### config.mk
export PLATFORM = ihp-sg13g2
export DESIGN_NAME = sram_2p_init
export DESIGN_NICKNAME = d
export VERILOG_FILES = /design/src/rtl/sram_2p_init.sv
export SDC_FILE = /design/constraint.sdc
export NUM_CORES = 1
export LEC_CHECK = 0
export ABC_AREA = 1
export BUFFER_PORTS_ARGS = -buffer_cell sg13g2_buf_1
export CORE_MARGIN = 25
export CORE_UTILIZATION = 66
export CTS_CLUSTER_SIZE = 7
export DETAILED_ROUTE_END_ITERATION = 6
export PLACE_DENSITY = 0.87
export SYNTH_ARGS = -nofsm -noshare
export SYNTH_HDL_FRONTEND = slang
export SYNTH_SLANG_ARGS = --single-unit
### constraint.sdc
create_clock -name CLK -period 3.75 [get_ports CLK]
set_clock_uncertainty 0.15 [all_clocks]
set_input_delay 0.5625 -clock CLK [delete_from_list [all_inputs] [get_ports CLK]]
set_output_delay 0.5625 -clock CLK [all_outputs]
set_load 0.02 [all_outputs]
### src/rtl/sram_2p_init.sv
// sram_2p_init: simple-dual-port synchronous SRAM with byte enables, 1/2-cycle read latency
// and a clear sequencer that zeroes every location after reset or on CLR.
`default_nettype none

module sram_2p_init #(
  parameter int DATA_W   = 8,
  parameter int ADDR_W   = 4,
  parameter int OUT_REG  = 0,
  parameter int WR_FIRST = 0
) (
  input  logic                CLK,
  input  logic                RST_N,
  input  logic                CLR,
  input  logic                WREN,
  input  logic [ADDR_W-1:0]   WADDR,
  input  logic [DATA_W-1:0]   WDATA,
  input  logic [DATA_W/8-1:0] WBE,
  input  logic                RDEN,
  input  logic [ADDR_W-1:0]   RADDR,
  output logic [DATA_W-1:0]   RDATA,
  output logic                RVALID,
  output logic                BUSY
);

  localparam int DEPTH = 2 ** ADDR_W;
  localparam int NB    = DATA_W / 8;

  typedef enum logic [0:0] {
    INIT  = 1'b0,
    READY = 1'b1
  } state_t;

  state_t              state, state_nxt;
  logic [ADDR_W-1:0]   cnt, cnt_nxt;
  logic                init_wr, wr_go, rd_go;
  logic [DATA_W-1:0]   rd_word;
  logic [DATA_W-1:0]   mem [DEPTH];

  always_ff @(posedge CLK) begin
    if (!RST_N) begin
      state <= INIT;
      cnt   <= '0;
    end else begin
      state <= state_nxt;
      cnt   <= cnt_nxt;
    end
  end

  always_comb begin
    state_nxt = state;
    cnt_nxt   = cnt;
    init_wr   = 1'b0;
    wr_go     = 1'b0;
    rd_go     = 1'b0;
    case (state)
      INIT: begin
        init_wr = 1'b1;
        cnt_nxt = cnt + 1'b1;
        if (&cnt) state_nxt = READY;
      end
      READY: begin
        if (CLR) begin
          state_nxt = INIT;
          cnt_nxt   = '0;
        end else begin
          wr_go = WREN;
          rd_go = RDEN;
        end
      end
      default: state_nxt = INIT;
    endcase
  end

  assign BUSY = (state == INIT);

  // Memory contents are deliberately untouched while reset is held.
  always_ff @(posedge CLK) begin
    if (RST_N) begin
      if (init_wr) begin
        mem[cnt] <= '0;
      end else if (wr_go) begin
        for (int i = 0; i < NB; i++) begin
          if (WBE[i]) mem[WADDR][8*i +: 8] <= WDATA[8*i +: 8];
        end
      end
    end
  end

  // The array read sees pre-write contents; write-first merges the enabled bytes in.
  always_comb begin
    rd_word = mem[RADDR];
    if ((WR_FIRST != 0) && wr_go && (WADDR == RADDR)) begin
      for (int i = 0; i < NB; i++) begin
        if (WBE[i]) rd_word[8*i +: 8] = WDATA[8*i +: 8];
      end
    end
  end

  generate
    if (OUT_REG != 0) begin : g_out_reg
      logic [DATA_W-1:0] pipe_data;
      logic              pipe_vld;

      always_ff @(posedge CLK) begin
        if (!RST_N) begin
          pipe_data <= '0;
          pipe_vld  <= 1'b0;
          RDATA     <= '0;
          RVALID    <= 1'b0;
        end else begin
          pipe_vld <= rd_go;
          if (rd_go) pipe_data <= rd_word;
          RVALID <= pipe_vld;
          if (pipe_vld) RDATA <= pipe_data;
        end
      end
    end else begin : g_no_out_reg
      always_ff @(posedge CLK) begin
        if (!RST_N) begin
          RDATA  <= '0;
          RVALID <= 1'b0;
        end else begin
          RVALID <= rd_go;
          if (rd_go) RDATA <= rd_word;
        end
      end
    end
  endgenerate

endmodule

`default_nettype wire

==> results.md, run 1 <==
- Run status: finished with violations
- Failing checks: max-fanout violations
- Worst-path fanout max: 8
- GR Overflow Total: 0
- Reg2Reg Launch Point: state
- Flop pwr share: 0.511
- Worst setup path start: state
- Share of layout cells above drive strength 1: 0.0636
- Max-fanout violation count: 1
- Period minus WS final: 2.15 ns
- Slew Limit Fails: 0
- Synth top area share: 0.485
- Dpl cell area: between 15000 and 20000 µm²
- Peak VDD IR: ~6100 µV
- CTS buffer count: between 40 and 50
- Post-CTS Setup Bufs: 0
- Largest family of logic cells by synthesized area: simple AND/OR/NAND/NOR gates
- Final setup violation count: 0
- Later-pin clock latency in the skew report: between 0.3 and 0.4 ns
- First-pass GRT wire length: between 40000 and 50000 µm
- Synth Flop Type: dfrbpq_1
- Max capacitance violation total: 0
- Full die area: around 39000 µm²
- Area occupied by multi-input gates: 6090 µm²
- # DRC: 0
- Hold crit path type: reg2reg
- HPWL after DPL: about 21000 µm
- Setup TNS: 0 ns
- Clock sink count: approximately 140
- Die height: just under 200 µm
- Compound-Gate Fraction of Synth Area: 0.0201
- Sw Pwr: 0.657 mW
- Endpoint type of the worst setup path: flop
- Rows: 38
- Area growth, synth to finish: 17.0%
- CTS resizes: 0
- Power Density: approximately 240 nW/µm²
- IO Pins: 32
- Via-to-Cell Ratio: 5.68
- CP Launch Type: flop
- Cell Area, Synth: about 14000 µm²
- Pin count of the biggest net entering global routing: 17
- WL Metal4: approximately 2000 µm
- Register area: 6960 µm²
- Ys Warns: 1
- Post-route ant nets: 0
- Syn_area_per_cell: around 14 µm²
- Sw Share: 0.163
- Mapped Cells: about 1000
- Netlist cell types: 22
- Initial antenna violation count: 0
- Leakage: between 300 and 400 nW
- Initial DRC Count: just under 600
- WP data required: 3.85 ns
- Worst slew margin: 0.879
- Core area: 21100 µm²
- Antenna cells: 0
- Metal2 wire length: 14300 µm
- Sequential area share after synthesis: 0.485
- CTS Buffer Depth: 3
- Starting Density: 0.680
- Top cell type by total area after synthesis: dfrbpq_1
- CTS tree: done
- Power, Total: 4.03 mW
- Period utilization: 0.573
- GRT Resource Usage Total: 0.101
- Port Buffer Count: 31
- Final wirelength: around 29000 µm
- Filler instances: about 860
- Worst R2R Setup Slack: around 1.6 ns
- Routed vias: between 7000 and 8000
- Actual slew at the worst max-slew pin: between 0.3 and 0.4 ns
- CTS hold repair buffers: 0
- # H-tree levels: 5
- Nets: between 1000 and 1500
- Final GP Congestion: 0.481
- Unrepaired setup endpoints after global routing: no
- Int Power: approximately 3.4 mW
- XOR/XNOR Fraction of Synth Area: 0
- Worst EP arrival: approximately 2.3 ns
- Main area contributors after synthesis: dfrbpq_1 49%, nand2_1 20%, nand3_1 13%
- Multiplexer share of the synthesized area: 0
- Setup CP Type: reg2reg
- Tapcell Cnt: 0
- Critical Path End: mem[3][6]
- Number of global-route vias before repair: 7000
- Final Cell Area: around 17000 µm²
- Routed wire length per instance: roughly 23 µm
- Achievable Freq: 465 MHz
- Clk root buf: buf_8
- Wire length on Metal3: 12200 µm
- Post-synthesis simple-gate area fraction: 0.404
- Die Wd: 197 µm
- Final Hold Viols: 0
- Gate power share: 0.036
- Power share of the clock group: 0.453
- Worst Reg2Reg Path Length in Cells: 14
- #FFs+latches synth: 142
- FF-to-FF End: mem[3][6]
- TritonRoute pass-1 iters: 4
- CTS clk-pin slew, worst paths: 0.02 ns
how the worst min path moves through the flow:
stage | end | cells after the start | from
CTS | mem[12][4] | 2 | mem[12][4]
detailed placement | mem[9][5] | 2 | mem[9][5]
global placement | mem[9][5] | 2 | mem[9][5]
floorplan | cnt[2] | 1 | cnt[2]
finish | mem[5][3] | 2 | mem[5][3]
global route | mem[12][4] | 2 | mem[12][4]
per-stage QoR:
stage	setup WS (ns)	std cells	utilization	hold WS, ns
global placement	1.37	1194	0.720	0.124
global route	1.38	1257	0.795	0.148
CTS	1.64	1257	0.795	0.134
detailed placement	1.30	1194	0.720	0.126
finish	1.60	1257	0.795	0.134
floorplan	2.04	1143	-	0.111
layout make-up:
class | count | area share
clock inverters | 14 | 0.00454
repair buffers | 127 | 0.0550
inverters | 35 | 0.0119
flip-flops and latches | 142 | 0.415
multi-input cells | 748 | 0.363
tie cells | 142 | 0.0614
clock buffers | 49 | 0.0897
Yosys cell counts, types with 2 or more instances:
master    count
nand2_1     396
nand3_1     211
dfrbpq_1    142
nand2b_1     45
inv_1        32
buf_1        30
buf_8        30
nor2_1       22
nand2_2      19
o21ai_1      15
a21oi_1      14
nor2b_1      14
buf_2        12
nor2_2        8
buf_4         4
inv_2         2
critical path, stage by stage (launching register included):
cell      delay, ns
dfrbpq_1       0.25
inv_4          0.06
nor2_2         0.11
inv_2          0.05
nor2_2         0.13
nand2_1        0.08
nand2_1        0.05
nand2_1        0.09
nor2_2         0.20
buf_1          0.20
buf_1          0.19
buf_1          0.19
nand2_2        0.15
nand2_1        0.06
nand2_1        0.06
sequential cells by signal, summed over array words and instances (netlist names):
signal,count
mem,128
state,1
RVALID,1
RDATA,8
cnt,4
cell usage in the layout, fill, tap and decap left out, drive strengths merged:
master and instances:
tiehi 142, nand2b 45, a22oi 1, dfrbpq 142
a221oi 1, nor2 30, a21oi 14, nand2 415
and2 1, nand3b 1, o21ai 15, buf 176
nor2b 14, nand3 211, inv 49
power groups by stage:
stage	registers [mW]	logic [mW]	clock network, mW
global route	2.06	0.163	1.91
detailed placement	2.07	0.137	0
floorplan	2.07	0.121	0
global placement	2.07	0.135	0
CTS	2.06	0.140	1.83
finish	2.06	0.146	1.82
metal layers:
metal | part of all wire | up-vias | track usage
Metal5 | 0.0021 | - | 0
Metal4 | 0.070 | 8 | 0.00238
Metal3 | 0.43 | 313 | 0.153
Metal2 | 0.50 | 3150 | 0.258
Metal1 | - | 3675 | -
logic make-up (layout without fill, tap and decap cells):
kind of cell	count (synthesis)	after routing
AND/OR/NAND/NOR	717	717
flip-flops	142	142
buffers and inverters	111	225
AO/OA/AOI/OAI	31	31
other	1	142
Note: power is estimated with default switching activity, not from simulation.
==> inputs of run 2 (changes only) <==
--- a/config.mk
+++ b/config.mk
@@ -5,13 +5,13 @@
 export SDC_FILE = /design/constraint.sdc
 export NUM_CORES = 1
 export LEC_CHECK = 0
-export ABC_AREA = 1
+export ABC_AREA = 0
 export BUFFER_PORTS_ARGS = -buffer_cell sg13g2_buf_1
 export CORE_MARGIN = 25
-export CORE_UTILIZATION = 66
+export CORE_UTILIZATION = 61
 export CTS_CLUSTER_SIZE = 7
 export DETAILED_ROUTE_END_ITERATION = 6
-export PLACE_DENSITY = 0.87
+export PLACE_DENSITY = 0.82
 export SYNTH_ARGS = -nofsm -noshare
 export SYNTH_HDL_FRONTEND = slang
 export SYNTH_SLANG_ARGS = --single-unit
==> constraint.sdc (replaced) <==
create_clock -name CLK -period 2.1 [get_ports CLK]
set_clock_uncertainty 0.15 [all_clocks]
set_input_delay 0.315 -clock CLK [delete_from_list [all_inputs] [get_ports CLK]]
set_output_delay 0.315 -clock CLK [all_outputs]
set_load 0.02 [all_outputs]
==> run 2 against run 1 <==
Net effect: the run still ends with max-fanout violations unresolved; critical path type unchanged; sequential power rose by 78%; worst setup slack worse by 1.2 ns; total power up 77%; core utilization decreased by 3.3 points.
==> results.md, run 2 <==
- Final Hold Viols: 0
- Port Buffer Count: 31
- Fin worst setup slack: roughly 0.36 ns
- Leakage: 415 nW
- Via-to-Cell Ratio: 6.17
- Largest register by flop count: mem
- Setup TNS: 0 ns
- Clk root buf: buf_8
- WP data required: around 2.2 ns
- Cell Area, Synth: 12700 µm²
- Initial antenna violation count: 0
- Synth top cells by count: 142 x dfrbpq_1, 131 x mux2_1, 31 x mux4_1, 30 x nand2_1, 24 x buf_2
- Die height: 194 µm
- Failing checks: max-fanout violations
- Run status: finished with violations
- TritonRoute pass-1 iters: 4
- Antenna cells: 0
- Die Wd: 194 µm
- #FFs+latches synth: ~140
- Worst Reg2Reg Path Length in Cells: 7
- Hold path depth: 4
- Number of global-route vias before repair: 4960
- Flop pwr share: 0.514
- Pin count of the biggest net entering global routing: 17
- CP Launch Type: flop
- IO Pins: 32
- Power Density: 466 nW/µm²
- Placement Setup Slack: roughly 0.26 ns
- Final GP Congestion: around 0.50
- Top cell type by total area after synthesis: dfrbpq_1
- Worst-path fanout max: 8
- Worst slew margin: 0.795
- Synth Flop Type: dfrbpq_1
- Max reg flops: ~130
- Final wirelength: roughly 23000 µm
- Tapcell Cnt: 0
- Initial DRC Count: ~310
- GRT Resource Usage Total: 0.0845
- CTS tree: done
- Power share of the clock group: 0.457
- Period utilization: 0.829
- Share of layout cells above drive strength 1: 0.0951
- CTS hold repair buffers: 0
- Routed vias: between 4000 and 5000
- Gate power share: 0.029
- Core area: approximately 20000 µm²
- Achievable Freq: approximately 570 MHz
- Max capacitance violation total: 0
- Peak VDD IR: 3370 µV
- Main area contributors after synthesis: dfrbpq_1 55%, mux2_1 19%, mux4_1 9.3%
- Endpoint type of the worst setup path: flop
- Netlist cell types: 32
- Later-pin clock latency in the skew report: 0.37 ns
- HPWL after DPL: 16500 µm
- Clock sink count: approximately 140
- CTS Buffer Depth: 3
- Rows: 37
- Post-CTS Setup Bufs: 0
- Ys Warns: 1
- # H-tree levels: 5
- Period minus WS final: roughly 1.7 ns
- Nets: approximately 770
- Sw Share: 0.154
- # DRC: 0
- Worst EP arrival: 1.83 ns
- CTS buffer count: 49
- Most instantiated library cell after synthesis: dfrbpq_1
- Mapped Cells: slightly above 500
- Sequential area share after synthesis: 0.548
- Biggest regs: mem (128), RDATA (8), cnt (4)
- Slew Limit Fails: 0
- First-pass GRT wire length: 35300 µm
- Post-route ant nets: 0
- Synth top area share: 0.548
- Starting Density: 0.633
- Actual slew at the worst max-slew pin: slightly above 0.5 ns
- Worst Hold Margin: roughly 0.045 ns
- Routed wire length per instance: 30.2 µm
- Post-layout util: 0.763
- Int Power: slightly above 6 mW
- Syn_area_per_cell: between 20 and 25 µm²
- Max-fanout violation count: 1
- Full die area: 37800 µm²
- Sw Pwr: roughly 1.1 mW
- Hold crit path type: in2reg
- GR Overflow Total: 0
- Final setup violation count: 0
- Commonest cells after routing, fill and taps aside: 142 x dfrbpq_1, 142 x tiehi, 131 x mux2_1, 82 x buf_1, 33 x buf_8
- Area growth, synth to finish: 20.5%
- Setup CP Type: reg2reg
- CTS resizes: 0
- CTS clk-pin slew, worst paths: about 0.030 ns
- Unrepaired setup endpoints after global routing: no
[run 2: worst paths after layout]
check	start	end	slack, ns
setup reg to reg	state	RDATA[7]	0.36
hold reg to reg	mem[11][6]	mem[11][6]	0.15
hold / removal	CLR	state	0.05
setup / recovery	state	RDATA[7]	0.36
[run 2: kinds of logic after synthesis]
family,synth area share
compound gates,0.0375
mux,0.280
flops,0.548
simple gates,0.0757
buf+inv,0.0583
other cells,0.000571
[run 2: layout make-up]
type	count	area (µm²)
Tie cell	142	1030
Fill cell	741	4760
Clock inverter	14	76.2
Timing Repair Buffer	87	646
Inverter	18	99.8
Multi-Input combinational cell	305	5000
Clock buffer	49	1500
Sequential cell	142	6960
[run 2: metal layers]
layer	routed length (µm)	up-vias	GRT usage
Metal3	9970	118	0.130
Metal2	12200	2185	0.218
Metal5	31	-	0
Metal1	-	2362	-
Metal4	634	4	0
[run 2: critical path: stages (launching register included)]
cell	delay, ns
dfrbpq_1	0.25
nand3b_1	0.28
buf_1	0.22
or2_1	0.22
inv_2	0.05
buf_1	0.16
nand4_1	0.19
nand4_1	0.09
[run 2: power groups by stage]
stage	registers (mW)	logic (mW)	clock network, mW
floorplan	3.70	0.171	0
global placement	3.70	0.198	0
detailed placement	3.70	0.200	0
CTS	3.67	0.201	3.27
global route	3.67	0.224	3.40
finish	3.67	0.209	3.26
[run 2: stage by stage]
stage / instances / power, mW / area, µm²
after floorplan: 656 / 3.87 / 13700
after global placement: 694 / 3.90 / 13700
after detailed placement: 694 / 3.90 / 13700
after CTS: 757 / 7.14 / 15300
after global routing: 757 / 7.30 / 15300
final: 757 / 7.14 / 15300
==> inputs of run 3 (changes only) <==
--- a/config.mk
+++ b/config.mk
@@ -8,10 +8,10 @@
 export ABC_AREA = 0
 export BUFFER_PORTS_ARGS = -buffer_cell sg13g2_buf_1
 export CORE_MARGIN = 25
-export CORE_UTILIZATION = 61
+export CORE_UTILIZATION = 55
 export CTS_CLUSTER_SIZE = 7
 export DETAILED_ROUTE_END_ITERATION = 6
-export PLACE_DENSITY = 0.82
+export PLACE_DENSITY = 0.78
 export SYNTH_ARGS = -nofsm -noshare
 export SYNTH_HDL_FRONTEND = slang
 export SYNTH_SLANG_ARGS = --single-unit
==> constraint.sdc (replaced) <==
create_clock -name CLK -period 1.6 [get_ports CLK]
set_clock_uncertainty 0.15 [all_clocks]
set_input_delay 0.24 -clock CLK [delete_from_list [all_inputs] [get_ports CLK]]
set_output_delay 0.24 -clock CLK [all_outputs]
set_load 0.02 [all_outputs]
==> run 3 against run 2 <==
Net effect: the flow still finishes with violations (max-fanout violations); core utilization is 5.9 points lower; die area up 8.0%; total power grew 31%; worst setup slack lost 0.34 ns; non-clock buffer count grew 22; clock power is 31% higher; combinational power grew 38%; largest cell class unchanged.
==> results.md, run 3 (same netlist as run 2, synthesis figures left out) <==
- Period minus WS final: around 1.6 ns
- Final setup violation count: 0
- Nets: between 700 and 800
- Antenna cells: 0
- CTS Buffer Depth: 3
- CTS buffer count: 49
- Rows: 39
- Period utilization: 0.987
- Tapcell Cnt: 0
- Endpoint type of the worst setup path: flop
- Power Density: 597 nW/µm²
- Initial DRC Count: around 280
- Wire length on Metal3: just over 10000 µm
- Slew Limit Fails: 0
- Commonest cells after routing, fill and taps aside: 142 x dfrbpq_1, 142 x tiehi, 131 x mux2_1, 70 x buf_1, 38 x buf_8
- Via-to-Cell Ratio: 6.04
- Die height: ~200 µm
- Reg2Reg Launch Point: state
- Placement Setup Slack: -0.0171 ns
- Max-fanout violation count: 1
- Achievable Freq: approximately 630 MHz
- CTS clk-pin slew, worst paths: around 0.030 ns
- GRT Resource Usage Total: 0.0751
- Worst-path fanout max: 8
- Worst EP arrival: ~1.7 ns
- Die Wd: between 200 and 250 µm
- Clk root buf: buf_8
- Flop pwr share: 0.514
- Power share of the clock group: 0.455
- Hold crit path type: in2reg
- Routed vias: between 4000 and 5000
- Hold path depth: 5
- Final Hold Viols: 0
- GR Overflow Total: 0
- FF-to-FF End: mem[6][1]
- Post-route ant nets: 0
- Port Buffer Count: 31
- Worst Reg2Reg Path Length in Cells: 6
- IO Pins: 32
- Failing checks: max-fanout violations
- Share of layout cells above drive strength 1: 0.132
- Area occupied by multi-input gates: ~5000 µm²
- # DRC: 0
- CP Launch Type: primary input
- Worst R2R Setup Slack: approximately 0.08 ns
- Clock sink count: about 140
- Metal2 wire length: approximately 12000 µm
- Hold_sp: WDATA[6]
- Register area: approximately 7000 µm²
- # H-tree levels: 5
- Number of global-route vias before repair: about 5000
- Pin count of the biggest net entering global routing: 17
- Gate power share: 0.031
- Core area: ~22000 µm²
- Later-pin clock latency in the skew report: 0.37 ns
- Hold Path End: mem[11][6]
- Full die area: 40800 µm²
- Routed wire length per instance: 29.1 µm
- Int Power: a little under 8 mW
- TritonRoute pass-1 iters: 5
- Fin worst setup slack: between 0.02 and 0.025 ns
- First-pass GRT wire length: 35300 µm
- Actual slew at the worst max-slew pin: roughly 0.34 ns
- CTS tree: done
- Sw Share: 0.153
- Max capacitance violation total: 0
- Run status: finished with violations
- Peak VDD IR: roughly 13000 µV
- Largest register by flop count: mem
- WL Metal4: 628 µm
- Setup CP Type: in2reg
- Worst slew margin: 0.865
- Max reg flops: approximately 130
- Power, Total: 9.37 mW
- Leakage: 532 nW
- Sw Pwr: about 1.4 mW
- Area growth, synth to finish: 23.5%
- Final GP Congestion: just over 0.5
- Biggest regs: mem (128), RDATA (8), cnt (4)
- Filler instances: around 940
- HPWL after DPL: 16900 µm
- Initial antenna violation count: 0
- WP data required: 1.70 ns
- Final wirelength: 22700 µm
- Starting Density: 0.570
==> run 3: cell count changes in the layout (fill, tap and decap cells not counted) <==
cell / before / now
buf_8: 33 / 38
buf_1: 82 / 70
dlygate4sd3_1: 0 / 5
nor4_2: 4 / 6
buf_2: 4 / 23
nor4_1: 6 / 4
buf_4: 1 / 6
==> run 3: cell type report <==
class | count | area share
Timing Repair Buffer | 109 | 0.0640
Multi-Input combinational cell | 305 | 0.320
Clock inverter | 14 | 0.00486
Clock buffer | 49 | 0.0959
Inverter | 18 | 0.00636
Tie cell | 142 | 0.0657
Sequential cell | 142 | 0.443
==> run 3: critical path: stages <==
cell           delay [ns]
dlygate4sd3_1        0.34
buf_1                0.09
nand2b_1             0.22
nor3_2               0.23
buf_1                0.12
a22oi_1              0.08
buf_1                0.17
mux2_1               0.17
==> run 3: metal layers <==
metal,vias up,part of all wire,global-route usage
Metal5,-,0,0
Metal3,122,0.45,0.120
Metal1,2398,-,-
Metal4,0,0.028,0
Metal2,2189,0.53,0.187
==> run 3: power by group through the flow <==
stage                     logic [mW]  registers, mW  clock network, mW
after global routing           0.307           4.82               4.49
after floorplan                0.224           4.85                  0
after CTS                      0.276           4.82               4.30
after detailed placement       0.269           4.86                  0
after global placement         0.265           4.86                  0
final                          0.288           4.82               4.27
==> run 3: worst max-delay path by stage <==
stage / from / slack [ns] / to / cells past startpoint
6_report: RST_N / 0.02 / mem[6][1] / 8
5_1_grt: RST_N / -0.004 / mem[6][7] / 8
4_1_cts: RST_N / 0.02 / mem[12][1] / 9
3_5_place_dp: RST_N / -0.02 / mem[12][1] / 8
3_3_place_gp: CLR / 0.03 / mem[8][4] / 8
2_1_floorplan: RADDR[0] / 0.29 / RDATA[6] / 6
==> run 3: metrics by stage <==
step	hold slack (ns)	setup TNS (ns)	std cells	cell area, µm²	util
finish	0.0112	0	779	15700	0.704
global route	0.0208	-0.00984	779	15700	0.704
CTS	0.00246	0	777	15600	0.701
detailed placement	0.141	-0.0207	709	14000	0.626
global placement	0.136	0	709	14000	0.626
floorplan	0.122	0	656	13700	-
==> run 3: what timing repair did <==
| item | CTS | global route |
|---|---|---|
| setup endpoints to repair | 0 | 41 |
| endpoints found under the hold margin | 7 | 0 |
| gates resized for setup | 0 | 9 |
| hold buffers | 5 | 0 |
| setup buffers | 0 | 2 |
